### src/rtl/seg_scan_driver.sv
// seg_scan_driver
//   Display back-end for the queen-solver result. A 14-bit binary value is
//   taken over a valid/ready handshake. Values above 9999 saturate to 9999
//   and raise ovf. The value is converted to four BCD digits by a sequential
//   double-dabble FSM, then scanned onto a shared 7-segment bus.
//
//   Optional build macro: LZ_BLANK_EN. When it is defined, leading zero
//   digits (3..1) are blanked. Digit 0 is always shown.
//
// Parameters
//   SCAN_DIV   clk cycles each digit is held during scanning (2..65536)
//
// Ports
//   clk        system clock, rising edge
//   rst        synchronous reset, active-low
//   val        [13:0] binary value to display
//   val_valid  val is presented
//   val_ready  block can accept val this cycle (IDLE only)
//   ovf        last accepted val exceeded 9999
//   num        [6:0] segments {g,f,e,d,c,b,a}, active-low, registered
//   n_mask     [3:0] digit enables, active-low, bit0 = LS digit, registered
module seg_scan_driver #(
  parameter int SCAN_DIV = 1024
) (
  input  logic        clk,
  input  logic        rst,
  input  logic [13:0] val,
  input  logic        val_valid,
  output logic        val_ready,
  output logic        ovf,
  output logic [6:0]  num,
  output logic [3:0]  n_mask
);

  localparam int PW = (SCAN_DIV > 2) ? $clog2(SCAN_DIV) : 1;
  localparam logic [PW-1:0] PRESC_MAX = PW'(SCAN_DIV - 1);

  typedef enum logic [1:0] {
    S_IDLE = 2'd0,
    S_CONV = 2'd1,
    S_DONE = 2'd2
  } state_t;

  state_t        state_q, state_d;
  // {bcd[15:0], bin[13:0]}: binary bits shift up into the BCD field
  logic [29:0]   shift_q, shift_d;
  logic [3:0]    cnt_q, cnt_d;
  logic [15:0]   digits_q, digits_d;
  logic          ovf_q, ovf_d;
  logic [PW-1:0] presc_q, presc_d;
  logic [1:0]    idx_q, idx_d;
  logic [6:0]    num_q, num_d;
  logic [3:0]    n_mask_q, n_mask_d;
  logic [29:0]   adj;

  function automatic logic [15:0] bcd_adjust(input logic [15:0] b);
    logic [15:0] r;
    r = b;
    for (int i = 0; i < 4; i++) begin
      if (r[i*4 +: 4] >= 4'd5) r[i*4 +: 4] = r[i*4 +: 4] + 4'd3;
    end
    return r;
  endfunction

  function automatic logic [6:0] seg_lut(input logic [3:0] d);
    logic [6:0] s;
    case (d)
      4'd0:    s = 7'h40;
      4'd1:    s = 7'h79;
      4'd2:    s = 7'h24;
      4'd3:    s = 7'h30;
      4'd4:    s = 7'h19;
      4'd5:    s = 7'h12;
      4'd6:    s = 7'h02;
      4'd7:    s = 7'h78;
      4'd8:    s = 7'h00;
      4'd9:    s = 7'h10;
      default: s = 7'h7F; // unreachable codes show blank
    endcase
    return s;
  endfunction

`ifdef LZ_BLANK_EN
  // Digit k is a leading zero when it and every higher digit are zero.
  function automatic logic lz_blank(input logic [15:0] d, input logic [1:0] k);
    logic b;
    case (k)
      2'd3:    b = (d[15:12] == 4'd0);
      2'd2:    b = (d[15:8]  == 8'd0);
      2'd1:    b = (d[15:4]  == 12'd0);
      default: b = 1'b0;
    endcase
    return b;
  endfunction
`endif

  assign val_ready = (state_q == S_IDLE);
  assign ovf       = ovf_q;
  assign num       = num_q;
  assign n_mask    = n_mask_q;

  always_comb begin
    state_d  = state_q;
    shift_d  = shift_q;
    cnt_d    = cnt_q;
    digits_d = digits_q;
    ovf_d    = ovf_q;
    presc_d  = presc_q;
    idx_d    = idx_q;
    adj      = shift_q;

    case (state_q)
      S_IDLE: begin
        if (val_valid) begin
          if (val > 14'd9999) begin
            shift_d = {16'd0, 14'd9999};
            ovf_d   = 1'b1;
          end else begin
            shift_d = {16'd0, val};
            ovf_d   = 1'b0;
          end
          cnt_d   = 4'd13;
          state_d = S_CONV;
        end
      end
      S_CONV: begin
        adj     = {bcd_adjust(shift_q[29:14]), shift_q[13:0]};
        shift_d = {adj[28:0], 1'b0};
        cnt_d   = cnt_q - 4'd1;
        if (cnt_q == 4'd0) state_d = S_DONE;
      end
      S_DONE: begin
        // All four digits change on the same edge so the scan never
        // shows a mix of old and new digits.
        digits_d = shift_q[29:14];
        state_d  = S_IDLE;
      end
      default: state_d = S_IDLE;
    endcase

    if (presc_q == PRESC_MAX) begin
      presc_d = '0;
      idx_d   = idx_q + 2'd1;
    end else begin
      presc_d = presc_q + PW'(1);
    end

    n_mask_d = ~(4'b0001 << idx_q);
    num_d    = seg_lut(digits_q[{idx_q, 2'b00} +: 4]);
`ifdef LZ_BLANK_EN
    if (lz_blank(digits_q, idx_q)) num_d = 7'h7F;
`endif
  end

  always_ff @(posedge clk) begin
    if (!rst) begin
      state_q  <= S_IDLE;
      shift_q  <= '0;
      cnt_q    <= '0;
      digits_q <= '0;
      ovf_q    <= 1'b0;
      presc_q  <= '0;
      idx_q    <= '0;
      num_q    <= 7'h7F;
      n_mask_q <= 4'b1111;
    end else begin
      state_q  <= state_d;
      shift_q  <= shift_d;
      cnt_q    <= cnt_d;
      digits_q <= digits_d;
      ovf_q    <= ovf_d;
      presc_q  <= presc_d;
      idx_q    <= idx_d;
      num_q    <= num_d;
      n_mask_q <= n_mask_d;
    end
  end

endmodule
### config.mk
export PLATFORM = asap7
export DESIGN_NAME = seg_scan_driver
export DESIGN_NICKNAME = d
export VERILOG_FILES = /design/src/rtl/seg_scan_driver.sv
export SDC_FILE = /design/constraint.sdc
export NUM_CORES = 1
export LEC_CHECK = 0
export BUFFER_PORTS_ARGS = -buffer_cell BUFx2_ASAP7_75t_R
export CORE_MARGIN = 1.5
export CORE_UTILIZATION = 60
export CORNER = BC
export DETAILED_ROUTE_END_ITERATION = 8
export GPL_TIMING_DRIVEN = 0
export PLACE_DENSITY = 0.85
export RECOVER_POWER = 100
export SETUP_SLACK_MARGIN = 5.0
export SYNTH_ARGS = -nofsm -noshare
export SYNTH_HDL_FRONTEND = slang
export SYNTH_SLANG_ARGS = --single-unit
### constraint.sdc
# times in ps, capacitances in fF
create_clock -name clk -period 510 [get_ports clk]
set_clock_uncertainty 15 [all_clocks]
set_input_delay 25.5 -clock clk [delete_from_list [all_inputs] [get_ports clk]]
set_output_delay 25.5 -clock clk [all_outputs]
set_load 2 [all_outputs]
Word-level counts from Yosys, hierarchy flattened
Memory sizes are Yosys's and may differ from the RTL's. A register that Yosys moved wholly into a read port is not among the register bits.
Cells that the tools add are included.
{"block": "totals", "output_inout_bits": 13, "mem_bits_ro": 112, "n_memories": 1, "regBits": 69}
{"block": "op_classes", "n_reduce_logical": 8, "n_shift": 2, "n_addsub": 7, "n_eq_ne": 5, "bitwise_logic": 2, "order_cmp": 5, "muxes": 13}
{"memory": "(no name shown)", "words": 16, "word_bits": 7, "rd": 1, "rd_ports_with_merged_regs": 1, "wr": 0, "line": "67", "rtl": "case (d)"}
{"cell": "30-bit case mux with 2 select lines", "n": 1}
{"cell": "30-bit two-way mux", "n": 1}
{"cell": "4-bit by 3-bit greater-or-equal comparator with 1-bit output (second input constant)", "n": 4}
{"cell": "4-bit two-way mux", "n": 4}
{"cell": "16-bit by 5-bit variable part select with 4-bit output", "n": 1}
{"cell": "14-bit greater-than comparator (second input constant)", "n": 1}
{"cell": "14-bit two-way mux", "n": 1}
{"cell": "4-bit by 2-bit adder with 4-bit output (second input constant)", "n": 3}
{"cell": "10-bit by 1-bit adder with 10-bit output (second input constant)", "n": 1}
{"cell": "10-bit equality test (second input constant)", "n": 1}
{"cell": "4-bit case mux with 2 select lines", "n": 1}
{"cell": "2-bit AND reduction", "n": 3}
{"cell": "4-bit logical NOT", "n": 1}
{"cell": "2-bit two-way mux", "n": 2}
{"cell": "2-bit inequality test (second input constant)", "n": 2}
{"cell": "4-bit NOT", "n": 1}
{"cell": "2-bit case mux with 2 select lines", "n": 1}
{"cell": "1-bit by 2-bit << shifter with 4-bit output (first input constant)", "n": 1}
{"cell": "4-bit by 1-bit subtractor with 4-bit output (second input constant)", "n": 1}
{"cell": "3-bit by 2-bit adder with 3-bit output (second input constant)", "n": 1}
{"cell": "3-bit two-way mux", "n": 1}
{"cell": "2-bit by 1-bit adder with 2-bit output (second input constant)", "n": 1}
{"cell": "2-bit by 1-bit equality test with 1-bit output (second input constant)", "n": 1}
{"cell": "2-bit equality test (second input constant)", "n": 1}
{"cell": "6 further kinds", "n": 6}

Longest topological paths before layout
Gate-level depths: netlist of run 1.
{"block": "depth", "word_depth": 4, "ltp_mapped": 7, "ltp_nobuf": 5}

Worst setup path after synthesis of run 1
Ideal clock, no wire load.
{"block": "synth_timing", "path_kind": "register -> register", "from": "register presc_q[0]", "to": "register idx_q[0]", "setup_slack_ps": 288.6, "path_stages_with_launch": 6, "path_buffers": 0, "arrival_ps": 191.2, "cell_sequence": "DFFHQNx1 -> OR4x1 -> OR5x1 -> OR3x1 -> NAND2x1 -> AND3x2"}
{"block": "synth_via", "elab_chain_cells": 1}
{"item": "start, declared", "line": "50", "rtl": "logic [PW-1:0] presc_q, presc_d;"}
{"item": "start signal, assigned", "line": "172", "rtl": "presc_q <= presc_d;"}
{"item": "10-bit equality test", "line": "141", "rtl": "if (presc_q == PRESC_MAX) begin"}
{"item": "end signal, assigned", "line": "173", "rtl": "idx_q <= idx_d;"}
{"item": "end, declared", "line": "51", "rtl": "logic [1:0] idx_q, idx_d;"}
Every way passes these cells.
A chain may end at the register's enable or synchronous reset.

Worst setup path in the final report of run 1
{"block": "layout_timing", "from": "register idx_q[0]", "to": "register num_q[6], in the netlist num[6]"}
{"block": "layout_via", "elab_chain_cells": 1}
{"item": "16-bit by 5-bit variable part select with 4-bit output", "line": "149", "rtl": "num_d = seg_lut(digits_q[{idx_q, 2'b00} +: 4]);"}
{"item": "end, declared", "line": "52", "rtl": "logic [6:0] num_q, num_d;"}
Every way passes these cells.

==> results of run 1 <==
## critical path: stages (launching register included)
cell and delay [ps]:
DFFHQNx1 50, INVx1 33, BUFx2 35, AOI211x1 22, OR4x1 41, AO21x1 22, AO221x1 22
## state kept, by name (all words and copies together) (netlist names)
signal,count
cnt_q,4
digits_q,16
idx_q,2
n_mask,4
num,7
ovf,1
presc_q,10
shift_q,30
state_q,2
## final cells by class
type                       instances  area share [%]
clock inverter                     6            1.76
timing repair buffer              63            7.21
tap                               68            3.11
sequential                        76            34.8
clock buffer                      10            1.72
buffer                            26            2.98
inverter                          65            4.49
multi-input combinational        252            43.9
## power by group through the flow
stage / Combinational (W) / Sequential, W / Clock [W]
6_report: 0.0000824 / 0.000247 / 0.000163
5_1_grt: 0.0000858 / 0.000248 / 0.000171
4_1_cts: 0.0000815 / 0.000247 / 0.000163
3_5_place_dp: 0.0000738 / 0.000256 / 0
3_3_place_gp: 0.0000728 / 0.000256 / 0
2_1_floorplan: 0.0000606 / 0.000255 / 0
## cell families after synthesis
kind of cell / share of synthesized area (%)
AOI/OAI and AO/OA: 31.2
and+or+nand+nor: 17.7
buffers and inverters: 8.70
DFF: 40.3
xor gates and xnor gates: 2.07
## how the worst max path moves through the flow
| stage | startpoint | endpoint | slack (ps) | cells after the start |
|---|---|---|---|---|
| after floorplan | presc_q[0] | idx_q[0] | 289 | 5 |
| final | idx_q[0] | num[6] | 265 | 6 |
| after global placement | presc_q[0] | idx_q[0] | 280 | 5 |
| after detailed placement | presc_q[0] | idx_q[0] | 276 | 5 |
| after CTS | presc_q[0] | idx_q[0] | 274 | 5 |
| after global routing | idx_q[0] | num[6] | 258 | 6 |
## metrics by stage
stage | hold WS [ps] | worst slack (ps) | utilization [%] | instance area [um^2]
finish | 2.46 | 265 | 73.0 | 63.7
global route | 0.742 | 258 | 73.0 | 63.7
CTS | 1.05 | 274 | 73.0 | 63.7
detailed placement | 22.3 | 276 | 67.6 | 59.0
global placement | 22.0 | 280 | 67.6 | 59.0
floorplan | 16.1 | 289 | - | 54.9
## per-layer routing
metal	vias up	GRT usage (%)	share of wire, %
M1	1622	-	-
M2	2180	18.0	37
M3	248	17.3	51
M4	32	2.45	9.4
M5	0	1.94	2.1
M6	0	0	0
M7	-	0	0
## Yosys cell counts (10+ instances only)
cell	n	area share, %
AO21x1	23	3.7
AND3x1	21	3.3
OAI21x1	12	2.5
AND2x2	21	3.3
AO32x1	12	2.5
OA211x2	29	6.2
DFFHQNx1	76	40
OA21x2	20	3.7
INVx1	63	5.0
BUFx2	25	3.3
AOI211x1	10	3.2
NAND2x1	26	4.1
OR3x1	23	3.7
==> results_dict.tcl, run 1 <==
set metrics [dict create \
    status "finished, final reports clean" \
    grt_pass1_vias 3743 \
    multi_input_area_um2 28.0 \
    startpoint_type "flip-flop" \
    slew_headroom_pct 82.7 \
    cts-root-buf "BUFx2" \
    drive_gt1_share_pct 39.4 \
    htree_num_levels 3 \
    power_frac_seq_pct 50.2 \
    postSynthAreaPerCell_um2 0.131 \
    rsz0062_at_grt "false" \
    cp.arrival_ps 279 \
    powerDensity_nw_per_um2 7730 \
    n_antenna_cell 0 \
    syn-instance-count 419 \
    critical_path_class "reg -> reg" \
    via_count 4082 \
    p_int_w 0.000343 \
    hold_class "in -> reg" \
    groute.usage.overall_pct 8.24 \
    yosysUniqueCellTypes 30 \
    power.total_w 0.000493 \
    setup-violations-final 0 \
    rows 34 \
    max-vdd-ir-drop_uv 2860 \
    grt_first_pass_wirelength_um 1740 \
    post_cts_resized 0 \
    wl_m2_um 399 \
    r2r_cells 6 \
    ys.warnings.count 1 \
    core-area_um2 87.2 \
    min_to "n_mask[0]" \
    synth_seq_cells 76 \
    seq_area_um2 22.2 \
    hold-path-cell-count 4 \
    r2r-start "idx_q[0]" \
    synth_seq_area_share_pct 40.3 \
    cap_violations 0 \
    tns_ps 0 \
    wirelength_um 1080 \
    r2r_slack_ps 265 \
    first_iter_violations 93 \
    fillers 403 \
    min_period_over_period_pct 48.0 \
    hold_viol_final 0 \
    io_pins 30 \
    clockPowerShare_pct 33.0 \
    cts_setup_buffers 0 \
    dpl.hpwl_um 739 \
    dr.pass1.iters 4 \
    min_from "rst" \
    clock.fmax_ghz 4.09 \
    cts_buffers 9 \
    fin_crit_ps 245 \
    fp.dieW_um 12.6 \
    combPwrFrac_pct 16.7 \
    synthFlopType "DFFHQNx1" \
    clk_pin_slew_worst_paths_ps 34 \
    areaGrowthSynthToFinish_pct 16.0 \
    leakagePower_nw 38.9 \
    swShare_pct 30.3 \
    final_cell_mix "BUFx2 (98), DFFHQNx1 (76), INVx1 (64)" \
    crit_path_end_kind "flip-flop" \
    die-area_um2 158 \
    dp.cells 515 \
    clock_path_buffers 2 \
    hold_buffers 35 \
    worst_pin_slew_ps 55.4 \
    grt_max_degree 17 \
    initial_core_util_pct 63.0 \
    nNetsFinal 510 \
    cts_tree "built" \
    postRouteAntennaNets 0 \
    required_ps 544 \
    dr_wl_m3_um 556 \
    drt-vias-per-instance 7.21 \
    dieHeight_um 12.6 \
    clock_sinks 76 \
    gr-total-overflow 0 \
    netlist_area_um2 54.9 \
    async_flop_share_pct 0 \
    final_common_cell "BUFx2" \
    fin_cells 566 \
    portBuffers 28 \
    wl_m4_um 101 \
    r2r-end "num[6]" \
    drv_slew 0 \
    remaining_drc_errors 0 \
    place.gp.congestion 0.546 \
    p_switching_w 0.000150 \
    wl_per_cell_um 1.91 \
    worstPathMaxFanout 10 \
    synth_nets 436 \
    clk_latency_ps 53 \
]
Power figures use the tool's default switching activity.
==> inputs of run 2 (changes only) <==
--- a/config.mk
+++ b/config.mk
@@ -7,11 +7,11 @@
 export LEC_CHECK = 0
 export BUFFER_PORTS_ARGS = -buffer_cell BUFx2_ASAP7_75t_R
 export CORE_MARGIN = 1.5
-export CORE_UTILIZATION = 60
+export CORE_UTILIZATION = 54
 export CORNER = BC
 export DETAILED_ROUTE_END_ITERATION = 8
 export GPL_TIMING_DRIVEN = 0
-export PLACE_DENSITY = 0.85
+export PLACE_DENSITY = 0.81
 export RECOVER_POWER = 100
 export SETUP_SLACK_MARGIN = 5.0
 export SYNTH_ARGS = -nofsm -noshare
==> constraint.sdc (replaced) <==
# times in ps, capacitances in fF
create_clock -name clk -period 210 [get_ports clk]
set_clock_uncertainty 15 [all_clocks]
set_input_delay 10.5 -clock clk [delete_from_list [all_inputs] [get_ports clk]]
set_output_delay 10.5 -clock clk [all_outputs]
set_load 2 [all_outputs]
==> run 2 against run 1 <==
Register-to-register slack worse by 260 ps. Largest power group unchanged. Wire length is 0.19% lower. Flip-flop and latch count stayed put. Non-clock buffer count is 31 higher. Critical path depth stayed put. Final cell count is 6.2% higher. Final area is 3.8% higher. Core utilization is 5.3 points lower. Largest cell class unchanged. First-iteration DRC count is 47% higher.
==> results_dict.tcl, run 2 (same netlist as run 1, synthesis figures left out) <==
set metrics [dict create \
    clock_path_buffers 2 \
    leakagePower_nw 41.6 \
    first_iter_violations 137 \
    powerDensity_nw_per_um2 18500 \
    cap_violations 0 \
    fin_crit_ps 202 \
    swShare_pct 26.7 \
    final_common_cell "BUFx2" \
    max-vdd-ir-drop_uv 10900 \
    postLayoutCoreUtil_pct 67.7 \
    r2r-start "idx_q[0]" \
    tns_ps 0 \
    max_stage_delay_ps 52 \
    gr-total-overflow 0 \
    p_int_w 0.000896 \
    fin_cells 601 \
    p_switching_w 0.000327 \
    final_cell_mix "BUFx2 (119), DFFHQNx1 (75), INVx1 (62)" \
    worstPathMaxFanout 10 \
    drt-vias-per-instance 6.87 \
    clk_latency_ps 49 \
    postRouteAntennaNets 0 \
    slew_headroom_pct 85.0 \
    wl_per_cell_um 1.79 \
    via_count 4131 \
    nNetsFinal 541 \
    dp.cells 519 \
    min_from "val_valid" \
    clock_sinks 76 \
    cts-root-buf "BUFx2" \
    power_frac_seq_pct 49.0 \
    cp.arrival_ps 234 \
    worst_pin_slew_ps 48.1 \
    largest-register "shift_q" \
    fp.dieW_um 13.1 \
    critical_path_class "reg -> reg" \
    n_antenna_cell 0 \
    grt_pass1_vias 3762 \
    clock.fmax_ghz 4.94 \
    grt_first_pass_wirelength_um 1710 \
    hold_viol_final 0 \
    hold_class "in -> reg" \
    portBuffers 28 \
    cp_cell_sequence "BUFx6f > AND2x2 > AOI211x1 > OR4x1 > AO21x1 > AO221x1" \
    die-area_um2 171 \
    core-area_um2 97.6 \
    status "finished, final reports clean" \
    crit_path_end_kind "flip-flop" \
    design_area_um2 66.1 \
    required_ps 242 \
    areaGrowthSynthToFinish_pct 20.4 \
    min_period_over_period_pct 96.3 \
    remaining_drc_errors 0 \
    r2r_cells 6 \
    rsz0062_at_grt "false" \
    combPwrFrac_pct 17.4 \
    initial_core_util_pct 56.3 \
    rows 36 \
    largest_reg_flops 30 \
    dr.pass1.iters 4 \
    crit_buf_inv 1 \
    hold-path-cell-count 4 \
    place.gp.congestion 0.534 \
    r2r-end "num[6]" \
    htree_num_levels 3 \
    cts_buffers 9 \
    largestRegisters "shift_q x30, digits_q x16, presc_q x10" \
    groute.usage.overall_pct 7.79 \
    dieHeight_um 13.1 \
    dpl_cell_area_um2 59.1 \
    setup-violations-final 0 \
    cts_tree "built" \
    clk_pin_slew_worst_paths_ps 29 \
    crit_start "idx_q[0]" \
    grt_max_degree 14 \
    dpl.hpwl_um 738 \
    dp_slack_ps -17.5 \
    cpLargestDelayFamily "simple AND/OR/NAND/NOR gates" \
    min_to "ovf" \
    clockPowerShare_pct 33.6 \
    io_pins 30 \
    wirelength_um 1080 \
    drive_gt1_share_pct 43.5 \
    slowest_stage "DFFHQNx1" \
    drv_slew 0 \
    r2r_slack_ps 8 \
    startpoint_type "flip-flop" \
    setup_ws_ps 7.71 \
]
run 2: changes by cell type in the layout (fill, tap and decap cells not counted), sizes merged:
cell     change
BUF         +34
INV          -1
CKINVDC      -2
run 2: worst register-to-register path, stage delays in order, from the launching register on:
cell and delay, ps:
DFFHQNx1 52, BUFx6f 21, AND2x2 18, AOI211x1 11, OR4x1 41, AO21x1 23, AO221x1 22
run 2: power groups by stage:
stage | clock [W] | combinational (W) | sequential, W
final | 0.000410 | 0.000213 | 0.000599
after global routing | 0.000427 | 0.000222 | 0.000601
after CTS | 0.000412 | 0.000209 | 0.000599
after detailed placement | 0 | 0.000178 | 0.000621
after global placement | 0 | 0.000176 | 0.000621
after floorplan | 0 | 0.000147 | 0.000619
run 2: layout make-up:
cell class	count	area (um^2)
buffer	26	2.07
multi-input combinational	252	28.0
clock inverter	3	0.262
tap	72	2.10
clock buffer	13	1.68
timing repair buffer	94	6.94
inverter	65	2.92
sequential	76	22.2
fill	446	31.5
run 2: worst max path at each step:
stage / to / cells past startpoint
finish: num[6] / 6
global route: num[6] / 6
CTS: num[6] / 6
detailed placement: idx_q[0] / 5
global placement: idx_q[0] / 5
floorplan: idx_q[0] / 5
run 2: per-stage QoR:
stage / hold WS (ps) / total power (W)
final: 5.65 / 0.00122
after detailed placement: 12.9 / 0.000799
after floorplan: 1.07 / 0.000766
after CTS: 3.05 / 0.00122
after global placement: 12.8 / 0.000797
after global routing: 3.31 / 0.00125
run 2: metal layers:
metal | routed length, um | GRT usage [%]
M7 | 0 | 0
M6 | 0 | 0
M5 | 33 | 2.16
M4 | 88 | 2.17
M3 | 548 | 16.2
M2 | 408 | 17.2
run 2: what timing repair did:
action	in CTS	in global routing
setup buffers	7	3
resized for setup	5	4
pin swaps	2	1
setup endpoints to repair	14	6
gates cloned	0	0
endpoints found under the hold margin	45	0
hold buffers	56	0
==> inputs of run 3 (changes only) <==
--- a/config.mk
+++ b/config.mk
@@ -7,11 +7,11 @@
 export LEC_CHECK = 0
 export BUFFER_PORTS_ARGS = -buffer_cell BUFx2_ASAP7_75t_R
 export CORE_MARGIN = 1.5
-export CORE_UTILIZATION = 54
+export CORE_UTILIZATION = 45
 export CORNER = BC
 export DETAILED_ROUTE_END_ITERATION = 8
 export GPL_TIMING_DRIVEN = 0
-export PLACE_DENSITY = 0.81
+export PLACE_DENSITY = 0.71
 export RECOVER_POWER = 100
 export SETUP_SLACK_MARGIN = 5.0
 export SYNTH_ARGS = -nofsm -noshare
==> run 3 against run 2 <==
Die area is 15% higher. Sequential power hardly changed. Largest power group unchanged. Critical path depth stayed put. Final area is 1.3% higher. Wire length is 0.56% higher. Non-clock buffer count stayed put. Hold slack worse by 3.2 ps.
==> results_dict.tcl, run 3 (same netlist as run 1, synthesis figures left out) <==
set metrics [dict create \
    status "finished, final reports clean" \
    clock_sinks 76 \
    first_iter_violations 114 \
    n_antenna_cell 0 \
    largest-register "shift_q" \
    core-area_um2 119 \
    clock.fmax_ghz 4.92 \
    cts_buffers 9 \
    slew_headroom_pct 84.8 \
    hold_class "in -> reg" \
    via_count 4184 \
    fp.dieW_um 14.0 \
    postLayoutCoreUtil_pct 56.3 \
    areaGrowthSynthToFinish_pct 21.9 \
    portBuffers 28 \
    power.total_w 0.00133 \
    io_pins 30 \
    cap_violations 0 \
    clk_latency_ps 48 \
    gr-total-overflow 0 \
    worstPathMaxFanout 10 \
    wirelength_um 1080 \
    cp.arrival_ps 234 \
    die-area_um2 197 \
    cts_tree "built" \
    place.gp.congestion 0.548 \
    largestRegisters "shift_q x30, digits_q x16, presc_q x10" \
    dpl.hpwl_um 745 \
    largest_reg_flops 30 \
    grt_pass1_vias 3798 \
    postRouteAntennaNets 0 \
    cts-root-buf "BUFx4" \
    initial_core_util_pct 46.2 \
    worst_pin_slew_ps 48.8 \
    leakagePower_nw 42.3 \
    dr.pass1.iters 4 \
    max-vdd-ir-drop_uv 11700 \
    nNetsFinal 541 \
    final_cell_mix "BUFx2 (110), DFFHQNx1 (75), INVx1 (62)" \
    wl_per_cell_um 1.78 \
    required_ps 241 \
    powerDensity_nw_per_um2 19800 \
    critical_path_class "reg -> reg" \
    rows 40 \
    grt_max_degree 14 \
    dieHeight_um 14.0 \
    min_period_over_period_pct 96.8 \
    setup-violations-final 0 \
    remaining_drc_errors 0 \
    final_common_cell "BUFx2" \
    crit_path_end_kind "flip-flop" \
    fin_crit_ps 203 \
    groute.usage.overall_pct 6.74 \
    tns_ps 0 \
    rsz0062_at_grt "true" \
    startpoint_type "flip-flop" \
    clock_path_buffers 2 \
    hold_viol_final 0 \
    grt_first_pass_wirelength_um 1730 \
    drive_gt1_share_pct 43.5 \
    clk_pin_slew_worst_paths_ps 18 \
    drt-vias-per-instance 6.87 \
    htree_num_levels 3 \
    drv_slew 0 \
]
run 3: cell types whose count changed in the layout (fill, tap and decap cells not counted), sizes merged:
cell  before  now
INV       68   67
BUF      133  134
run 3: path summary, 6_finish.rpt:
kind,start,end,slack (ps),cells after the start
worst min-delay path,val[13],shift_q[13],2,6
worst max register to register,idx_q[0],num[6],7,6
worst min register to register,shift_q[13],shift_q[14],22,1
worst max-delay path,idx_q[0],num[6],7,6
run 3: metrics by stage:
step | std cells | hold slack [ps] | worst slack [ps] | cell area (um^2)
finish | 609 | 2.46 | 6.69 | 67.0
global route | 609 | 0.104 | 3.74 | 67.0
CTS | 605 | 0.405 | 5.33 | 66.6
detailed placement | 527 | 12.9 | -18.4 | 59.4
global placement | 527 | 12.7 | -16.5 | 59.4
floorplan | 419 | 1.07 | -7.63 | 55.0
run 3: area by class of cell:
cell class,count,area [um^2]
fill,568,52.0
multi-input combinational,252,28.0
sequential,76,22.2
timing repair buffer,94,6.94
inverter,65,2.90
clock buffer,14,2.38
tap,80,2.33
buffer,26,2.07
clock inverter,2,0.175
run 3: metal layers:
metal	vias up	track usage (%)	routed length, um
M4	44	1.98	88
M5	2	2.80	51
M7	-	0	0
M2	2214	15.2	430
M3	239	13.1	514
M6	0	0	0
M1	1685	-	-
run 3: critical path, cell delays in order, from the launching register on:
cell and delay, ps:
DFFHQNx1 50, BUFx6f 20, AND2x2 17, AOI211x1 11, OR4x1 42, AO21x1 22, AO221x1 23
run 3: what timing repair did:
item	CTS	global route
hold buffers	56	0
pin swaps	2	1
setup endpoints to repair	13	13
endpoints found under the hold margin	44	0
setup buffers	6	4
resized for setup	5	5
run 3: power by group:
group / total, W / internal [W] / switching [W] / leakage, nW
Combinational: 0.000213 / 0.000107 / 0.000105 / 27.8
Sequential: 0.000600 / 0.000583 / 0.0000174 / 12.2
Clock: 0.000516 / 0.000310 / 0.000206 / 2.27
